[config.mk]
export PLATFORM = asap7
export DESIGN_NAME = imem_loader_flat
export DESIGN_NICKNAME = d
export VERILOG_FILES = /design/src/rtl/imem_loader_pkg.sv /design/src/rtl/imem_loader_if.sv /design/src/rtl/imem_loader_byte_assembler.sv /design/src/rtl/imem_loader.sv /design/src/flat_wrapper.sv
export SDC_FILE = /design/constraint.sdc
export NUM_CORES = 1
export LEC_CHECK = 0
export BUFFER_PORTS_ARGS = -buffer_cell BUFx2_ASAP7_75t_R
export CORE_ASPECT_RATIO = 2
export CORE_UTILIZATION = 61
export CORNER = WC
export DETAILED_ROUTE_END_ITERATION = 7
export GPL_TIMING_DRIVEN = 0
export PLACE_DENSITY = 0.82
export SLEW_MARGIN = 30
export SYNTH_ARGS = -nofsm -noshare
export SYNTH_HDL_FRONTEND = slang
export SYNTH_HIERARCHICAL = 1
export SYNTH_MINIMUM_KEEP_SIZE = 0
export SYNTH_SLANG_ARGS = --single-unit
[constraint.sdc]
# times in ps, capacitances in fF
create_clock -name clock -period 1290 [get_ports clock]
set_clock_uncertainty 15 [all_clocks]
set_input_delay 64.5 -clock clock [delete_from_list [all_inputs] [get_ports clock]]
set_output_delay 64.5 -clock clock [all_outputs]
set_load 2 [all_outputs]
[src/rtl/imem_loader_pkg.sv]
// imem_loader_pkg: shared state encoding and frame geometry for the instruction-memory loader
package imem_loader_pkg;
  typedef enum logic [2:0] {IDLE, HDR, DATA, CHECK, DONE, ERROR} state_t;
  localparam int HDR_BYTES = 4;
  localparam int WORD_BYTES = 4;
  localparam int ADDR_STEP = 4;
endpackage

[src/rtl/imem_loader_if.sv]
// imem_loader_if: host byte stream, memory write port and status of the loader
interface imem_loader_if;
  logic start;
  logic [7:0] in_data;
  logic in_valid;
  logic in_ready;
  logic mem_write_enabled;
  logic [31:0] mem_address;
  logic [31:0] mem_data;
  logic cpu_hold;
  logic busy;
  logic done;
  logic err_checksum;
  logic err_overflow;
  modport master(output start, in_data, in_valid,
                 input in_ready, mem_write_enabled, mem_address, mem_data,
                 cpu_hold, busy, done, err_checksum, err_overflow);
  modport slave(input start, in_data, in_valid,
                output in_ready, mem_write_enabled, mem_address, mem_data,
                cpu_hold, busy, done, err_checksum, err_overflow);
endinterface

[src/rtl/imem_loader_byte_assembler.sv]
// imem_loader_byte_assembler: big-endian 4-byte word builder shared by header and data words
module imem_loader_byte_assembler
  import imem_loader_pkg::*;
(
  input  logic        clock,
  input  logic        reset,
  input  logic        i_clear,
  input  logic [7:0]  i_byte_in,
  input  logic        i_byte_en,
  output logic [31:0] o_word_out,
  output logic        o_word_done
);
  logic [23:0] r_shift;
  logic [1:0]  r_count;
  // shift accepted bytes in MSB first; the counter wraps so words chain back to back
  always_ff @(posedge clock) begin
    if (reset || i_clear) begin
      r_shift <= '0;
      r_count <= '0;
    end else if (i_byte_en) begin
      r_shift <= {r_shift[15:0], i_byte_in};
      r_count <= r_count + 2'd1;
    end
  end
  // the completed word includes the byte being accepted so the top can register it on this edge
  assign o_word_out  = {r_shift, i_byte_in};
  assign o_word_done = i_byte_en && (r_count == 2'(WORD_BYTES - 1));
endmodule

[src/rtl/imem_loader.sv]
// imem_loader: parses a checksummed word frame and writes it into instruction memory
module imem_loader
  import imem_loader_pkg::*;
#(
  parameter logic [31:0] BASE_ADDR = 32'h0000_0000,
  parameter int unsigned MAX_WORDS = 1024
) (
  input logic clock,
  input logic reset,
  imem_loader_if.slave bus
);
  state_t      r_state, w_next;
  logic [31:0] r_count_n, r_words, r_next_addr, r_addr, r_data, w_word;
  logic [7:0]  r_csum;
  logic        r_we, r_err_c, r_err_o, w_acc, w_go, w_asm_en, w_word_done, w_in_frame;
  assign w_in_frame = r_state inside {HDR, DATA, CHECK};
  assign w_acc      = bus.in_valid && w_in_frame;
  assign w_go       = bus.start && (r_state inside {IDLE, DONE, ERROR});
  assign w_asm_en   = w_acc && (r_state inside {HDR, DATA});
  imem_loader_byte_assembler u_asm (
    .clock      (clock),
    .reset      (reset),
    .i_clear    (w_go),
    .i_byte_in  (bus.in_data),
    .i_byte_en  (w_asm_en),
    .o_word_out (w_word),
    .o_word_done(w_word_done)
  );
  // state register
  always_ff @(posedge clock) begin
    if (reset) r_state <= IDLE;
    else r_state <= w_next;
  end
  // next-state: header decides overflow/empty/data, last data word goes to checksum compare
  always_comb begin
    w_next = r_state;
    case (r_state)
      IDLE, DONE, ERROR: w_next = bus.start ? HDR : r_state;
      HDR:   if (w_word_done) w_next = (w_word > 32'(MAX_WORDS)) ? ERROR : (w_word == '0) ? CHECK : DATA;
      DATA:  if (w_word_done && (r_words + 32'd1 == r_count_n)) w_next = CHECK;
      CHECK: if (w_acc) w_next = (bus.in_data == r_csum) ? DONE : ERROR;
      default: w_next = IDLE;
    endcase
  end
  // outputs: status decoded from state, memory port and errors from registers
  always_comb begin
    bus.in_ready          = w_in_frame;
    bus.busy              = w_in_frame;
    bus.done              = (r_state == DONE);
    bus.cpu_hold          = (r_state != DONE);
    bus.mem_write_enabled = r_we;
    bus.mem_address       = r_addr;
    bus.mem_data          = r_data;
    bus.err_checksum      = r_err_c;
    bus.err_overflow      = r_err_o;
  end
  // datapath: word count, address, write strobe, running checksum and sticky errors
  always_ff @(posedge clock) begin
    if (reset) begin
      r_count_n   <= '0;
      r_words     <= '0;
      r_next_addr <= BASE_ADDR;
      r_addr      <= BASE_ADDR;
      r_data      <= '0;
      r_csum      <= '0;
      r_we        <= 1'b0;
      r_err_c     <= 1'b0;
      r_err_o     <= 1'b0;
    end else begin
      r_we <= (r_state == DATA) && w_word_done;
      if (w_go) begin
        r_count_n   <= '0;
        r_words     <= '0;
        r_next_addr <= BASE_ADDR;
        r_csum      <= '0;
        r_err_c     <= 1'b0;
        r_err_o     <= 1'b0;
      end else begin
        if (w_asm_en) r_csum <= r_csum ^ bus.in_data;
        if (r_state == HDR && w_word_done) begin
          r_count_n <= w_word;
          if (w_word > 32'(MAX_WORDS)) r_err_o <= 1'b1;
        end
        if (r_state == DATA && w_word_done) begin
          r_words     <= r_words + 32'd1;
          r_addr      <= r_next_addr;
          r_next_addr <= r_next_addr + 32'(ADDR_STEP);
          r_data      <= w_word;
        end
        if (r_state == CHECK && w_acc && bus.in_data != r_csum) r_err_c <= 1'b1;
      end
    end
  end
endmodule

[src/flat_wrapper.sv]
// flat-port wrapper written by rule: the top's interface ports become plain ports
module imem_loader_flat import imem_loader_pkg::*;
#(
  parameter logic [31:0] BASE_ADDR = 32'h0000_0000,
  parameter int unsigned MAX_WORDS = 1024
)
  (clock, reset, bus_start, bus_in_data, bus_in_valid, bus_in_ready, bus_mem_write_enabled, bus_mem_address, bus_mem_data, bus_cpu_hold, bus_busy, bus_done, bus_err_checksum, bus_err_overflow);
  imem_loader_if bus_i ();
  input logic clock;
  input logic reset;
  input wire logic [$bits(bus_i.start)-1:0] bus_start;
  input wire logic [$bits(bus_i.in_data)-1:0] bus_in_data;
  input wire logic [$bits(bus_i.in_valid)-1:0] bus_in_valid;
  output wire logic [$bits(bus_i.in_ready)-1:0] bus_in_ready;
  output wire logic [$bits(bus_i.mem_write_enabled)-1:0] bus_mem_write_enabled;
  output wire logic [$bits(bus_i.mem_address)-1:0] bus_mem_address;
  output wire logic [$bits(bus_i.mem_data)-1:0] bus_mem_data;
  output wire logic [$bits(bus_i.cpu_hold)-1:0] bus_cpu_hold;
  output wire logic [$bits(bus_i.busy)-1:0] bus_busy;
  output wire logic [$bits(bus_i.done)-1:0] bus_done;
  output wire logic [$bits(bus_i.err_checksum)-1:0] bus_err_checksum;
  output wire logic [$bits(bus_i.err_overflow)-1:0] bus_err_overflow;
  assign bus_i.start = bus_start;
  assign bus_i.in_data = bus_in_data;
  assign bus_i.in_valid = bus_in_valid;
  assign bus_in_ready = bus_i.in_ready;
  assign bus_mem_write_enabled = bus_i.mem_write_enabled;
  assign bus_mem_address = bus_i.mem_address;
  assign bus_mem_data = bus_i.mem_data;
  assign bus_cpu_hold = bus_i.cpu_hold;
  assign bus_busy = bus_i.busy;
  assign bus_done = bus_i.done;
  assign bus_err_checksum = bus_i.err_checksum;
  assign bus_err_overflow = bus_i.err_overflow;
  imem_loader #(.BASE_ADDR(BASE_ADDR), .MAX_WORDS(MAX_WORDS)) u_core (.clock(clock), .reset(reset), .bus(bus_i));
endmodule
---- Word level (Yosys, flattened, before mapping) ----
Index checks and enable logic that the tools add are counted.
storage, ports and cells
  flip-flop bits (word level) ............. 200
  input bits .............................. 12
  output and inout port bits .............. 71
  logic and storage cells ................. 60
operators by class
  add/subtract/negate cells ............... 3
  $lt $le $gt $ge ......................... 1
  equal/unequal tests ..................... 14
  mux-type cells .......................... 8
  bitwise operators ....................... 2
  reductions and logical operators ........ 20
operators with widths
  cell                                                                                count
  32-bit by 1-bit adder with 32-bit output (second input constant)                    1
  32-bit by 3-bit adder with 32-bit output (second input constant)                    1
  32-bit equality test                                                                1
  32-bit by 11-bit greater-than comparator with 1-bit output (second input constant)  1
  32-bit zero test                                                                    1
  3-bit two-way mux                                                                   5
  3-bit case mux with 4 select lines                                                  1
  1-bit logical AND                                                                   9
  8-bit equality test                                                                 1
  8-bit inequality test                                                               1
  8-bit XOR                                                                           1
  3-bit by 2-bit equality test with 1-bit output (second input constant)              2
  3-bit equality test (second input constant)                                         2
  3-bit nonzero test                                                                  2
  2-bit by 1-bit inequality test with 1-bit output (second input constant)            2
  2-bit inequality test (second input constant)                                       2
  2-bit AND reduction                                                                 2
  4-bit AND reduction                                                                 1
  3-bit by 1-bit equality test with 1-bit output (second input constant)              1
  3-bit zero test                                                                     1
  3-bit inequality test (second input constant)                                       1
  3-bit OR reduction                                                                  1
  2-bit by 1-bit adder with 2-bit output (second input constant)                      1
  2-bit equality test (second input constant)                                         1
  other kinds (5)                                                                     6

---- Depth between registers and ports, before layout ----
  depth in word-level cells ............... 8
  depth in mapped cells ................... 20
  mapped depth without buffers ............ 14

---- Hierarchy ----
Netlist, hierarchy kept.
by module, submodules not included
  module                      instances  cells each  area an instance (µm²)  seq. area each (µm²)
  imem_loader                 1          989         126.700                 49.572
  imem_loader_byte_assembler  1          147         19.318                  7.582

---- Least setup slack after synthesis ----
No wires, ideal clock.
  path kind ............................... register to register
  start point ............................. register u_core.r_state[0]
  end point ............................... register u_core.r_next_addr[31]
  library setup time ...................... 27.6 ps
  data arrival time ....................... 919.1 ps
  data required time ...................... 1247.4 ps
  setup slack ............................. 328.3 ps
  cell stages (with the launch flop) ...... 19
  buffers on the path ..................... 4
  period minus slack after synthesis ...... 961.7 ps
  cell sequence ........................... DFFHQNx1 > INVx1 > AND3x1 > OA21x2 > BUFx2 > BUFx2 > BUFx12f > INVx8 > BUFx12f > OR3x1 > INVx1 > INVx1 > OR5x1 > OR5x1 > OR3x1 > OR3x1 > OR3x1 > XOR2x2 > AND2x4
between the ends
  longest elaborated chain between the ends .. 6
  elaborated cells between the ends (all ways) .. 15
  classes of those cells .................. eq/ne (5); reduce/logical (10)
ends and longest elaborated chain
  item                                                                          RTL line                              source
  start, declared                                                               imem_loader.sv:12                     state_t r_state, w_next;
  start signal, assigned                                                        imem_loader.sv:32                     else r_state <= w_next;
  3-bit by 1-bit equality test with 1-bit output, or another cell as far along  imem_loader.sv:16, imem_loader.sv:19
  3-bit nonzero test                                                            imem_loader.sv:16                     assign w_in_frame = r_state inside {HDR, DATA, CHECK};
  1-bit logical AND                                                             imem_loader.sv:17                     assign w_acc = bus.in_valid && w_in_frame;
  1-bit logical AND (*)                                                         imem_loader.sv:19                     assign w_asm_en = w_acc && (r_state inside {HDR, DATA});
  net u_core.w_asm_en                                                           imem_loader.sv:15                     logic r_we, r_err_c, r_err_o, w_acc, w_go, w_asm_en, w_word_done, w_in_frame;
  1-bit logical AND (*)                                                         imem_loader_byte_assembler.sv:27      assign o_word_done = i_byte_en && (r_count == 2'(WORD_BYTES - 1));
  net u_core.w_word_done                                                        imem_loader.sv:15
  1-bit logical AND (*)                                                         imem_loader.sv:84                     if (r_state == DATA && w_word_done) begin
  end signal, assigned                                                          imem_loader.sv:87                     r_next_addr <= r_next_addr + 32'(ADDR_STEP);
  end, declared                                                                 imem_loader.sv:13                     logic [31:0] r_count_n, r_words, r_next_addr, r_addr, r_data, w_word;
The timed path passes the listed nets; every way through them passes the cells marked *.
A chain may end at the register's enable or synchronous reset.

---- Worst setup path after layout ----
Ends and elaborated chain as after synthesis.

==> out/metrics.csv <==
stage,metric,value,unit
outcome,status,completed,
yosys,synth_top_area_share,39.1,%
final_layout,syn2layout_area_growth,13.4,%
setup_path,endpoint_kind,flop,
power_and_ir_drop,power.leakage,2580,nW
setup_path,worstPathRequired,1374,ps
clock_network,cts_tree,done,
die,coreArea,236,µm²
setup_path,worstSetupStartpointType,flop,
drt,dr_wl_m3,1800,µm
yosys,ys_seq_elements,196,
timing,setup_violations,0,
die,fp.dieW,12.9,µm
timing,worstMarginPinSlew,124,ps
clock_network,hold_buffers,8,
timing,fin_ws,196,ps
grt,grt_max_degree,17,
drt,ant_nets,0,
clock_network,cts_setup_buffers,0,
grt,grt_overflow,0,
yosys,synth_cell_types,36,
power_and_ir_drop,p_per_area,2390,nW/µm²
drt,vias_per_cell,6.92,
power_and_ir_drop,p_int,0.297,mW
clock_network,cts_root_buf,BUFx8,
final_layout,antennaDiodeCount,0,
timing,grt_setup_unrepaired,no,
power_and_ir_drop,p_comb_share,19.3,%
timing,finalCritPeriodShare,84.8,%
setup_path,path_class,reg2reg,
timing,hold_viol_final,0,
timing,slew_headroom,61.2,%
timing,whs,5.50,ps
clock_network,cts.path.max_buffers,2,
yosys,syn_area,146,µm²
clock_network,clk_latency,116,ps
drt,drtPass1Iterations,4,
final_layout,n_fill_cell,1236,
drt,dr.first_iter.drc_count,175,
final_layout,multi_input_area,67.0,µm²
power_and_ir_drop,vdd_ir_drop_max,0.00217,V
clock_network,cts_resized,0,
placed_design,place_ws,192,ps
power_and_ir_drop,power.share.clock,41.0,%
yosys,synthCells,1136,
final_layout,layout-drive-gt1-share,49.0,%
yosys,yosysWarningCount,34,
setup_path,path_max_fanout,10,
drt,drt-total-wl,2980,µm
yosys,synthTopCellsByCount,"DFFHQNx1 (196), BUFx2 (169), OA211x2 (131)",
power_and_ir_drop,finalPower,0.396,mW
drt,m2Wirelength,886,µm
grt,grt_pass1_vias,9241,
power_and_ir_drop,netSwitchingPower,0.0968,mW
drt,vias,9807,
final_layout,ff_latch_area,57.2,µm²
timing,fmax,914,MHz
die,fp.dieH,23.9,µm
placed_design,place_hpwl,2330,µm
yosys,yosys.area.top_type,DFFHQNx1,
drt,drc_errors,0,
yosys,synth.most_common_cell,DFFHQNx1,
power_and_ir_drop,swShare,24.4,%
clock_network,cts.sinks,196,
yosys,ys_dominant_reg_cell,DFFHQNx1,
run,max-cap-violations,0,
grt,grt_usage,11.8,%
timing,drv_slew,0,
placed_design,gp_congestion,0.627,
min_path,hp-class,in2reg,
die,initial_utilization,62.0,%
setup_path,worstPathArrival,1178,ps
yosys,syn-mean-instance-area,0.129,µm²
timing,layout_min_cycle_time,1094,ps
final_layout,final_nets,1257,
grt,grt_pass1_wl,4540,µm
die,dieArea,309,µm²
die,rows,80,
yosys,async_flop_share,0,%
yosys,synth_area_leaders,"DFFHQNx1 (39%), OA211x2 (10%), BUFx2 (8.4%), NAND2x1 (7.5%), XNOR2x2 (5.3%)",
drt,wire_per_inst,2.10,µm
clock_network,htreeDepth,4,
die,pin_count,83,
placed_design,port_buffers,80,
power_and_ir_drop,seqPwrFrac,39.7,%
timing,tns,0,ps
yosys,yosysSeqAreaShare,39.1,%
clock_network,cts_buffers,17,
clock_network,clk_pin_slew,20,ps
drt,wl_m4,190,µm
[worst paths after layout]
kind | start | endpoint | slack, ps | cells past startpoint
worst min register to register | u_core/bus.err_overflow | u_core/bus.err_overflow | 88 | 2
worst min-delay path | bus_in_data[6] | u_core/r_csum[6] | 5 | 3
worst max-delay path | u_core/r_state[0] | u_core/r_next_addr[31] | 196 | 18
worst max register to register | u_core/r_state[0] | u_core/r_next_addr[31] | 196 | 18
[per-stage QoR]
step           instances  cell area [µm²]  util (%)
3_3_place_gp        1377              157      66.4
4_1_cts             1417              166      70.3
2_1_floorplan       1137              146         -
5_1_grt             1418              166      70.3
3_5_place_dp        1377              157      66.4
6_report            1418              166      70.3
[cell usage in the layout, fill, tap and decap left out, types with 2 or more instances in the layout]
cell,count
AND5x1,5
NOR2x1,14
NAND2x1,125
BUFx6f,19
OAI21x1,17
DFFHQNx1,196
OR3x1,48
AOI211x1,2
BUFx10,3
OR5x1,7
AND2x2,25
XOR2x2,26
XNOR2x2,48
BUFx24,4
AND4x1,2
AOI21x1,11
OR4x1,36
BUFx16f,16
BUFx2,261
INVx1,109
TIELOx1,2
AND3x1,47
OA21x2,16
OR2x2,45
AO21x1,13
BUFx12f,4
XNOR2x1,3
BUFx4f,4
BUFx3,7
OA211x2,131
[registers in the layout, summed over array words and instances, names as in the netlist]
name and cells:
u_core/r_next_addr 30, u_core/bus.mem_data 32, u_core/bus.err_checksum 1, u_core/bus.mem_address 30, u_core/u_asm/r_count 2, u_core/r_csum 8
u_core/r_state 3, u_core/bus.mem_write_enabled 1, u_core/r_words 32, u_core/r_count_n 32, u_core/u_asm/r_shift 24, u_core/bus.err_overflow 1
[metal layers]
metal / vias up / global-route usage, % / share of wire, %
M7: - / 0 / 0
M1: 3862 / - / -
M4: 79 / 3.02 / 6.4
M6: 0 / 0 / 0
M2: 5393 / 19.4 / 30
M3: 473 / 30.4 / 61
M5: 0 / 3.55 / 3.3
[critical path, cell delays in order (launching register included)]
cell      delay, ps
DFFHQNx1        111
INVx1            31
AND3x1           74
OA21x2           51
BUFx2            47
BUFx2            76
BUFx12f          50
INVx8            18
BUFx12f          31
OR3x1            50
INVx1            50
INVx1            42
OR5x1            70
OR5x1            80
OR3x1            65
OR3x1            66
OR3x1            57
XOR2x2           55
AND2x4           26
[final cells by class]
class                      count  share of cell area [%]
inverter                     110                    2.97
tap                          160                    2.82
clock buffer                  31                    5.04
clock inverter                 1                  0.0440
buffer                       200                    10.2
timing repair buffer          89                    3.92
sequential                   196                    34.5
tie                            2                  0.0528
multi-input combinational    629                    40.5
[cell families after synthesis]
| family | Yosys count | share of synthesized area [%] |
|---|---|---|
| xor+xnor | 77 | 8.49 |
| compound gates | 194 | 15.2 |
| buf+inv | 310 | 14.9 |
| simple gates | 358 | 22.2 |
| other cells | 1 | 0.0300 |
| flops | 196 | 39.1 |
[power groups by stage]
| stage | sequential, mW | clock, mW | combinational (mW) |
|---|---|---|---|
| after floorplan | 0.161 | 0 | 0.0633 |
| after global placement | 0.162 | 0 | 0.0747 |
| after detailed placement | 0.162 | 0 | 0.0753 |
| after CTS | 0.157 | 0.163 | 0.0759 |
| after global routing | 0.157 | 0.168 | 0.0791 |
| final | 0.157 | 0.163 | 0.0763 |
(Power assumes the default switching activity.)
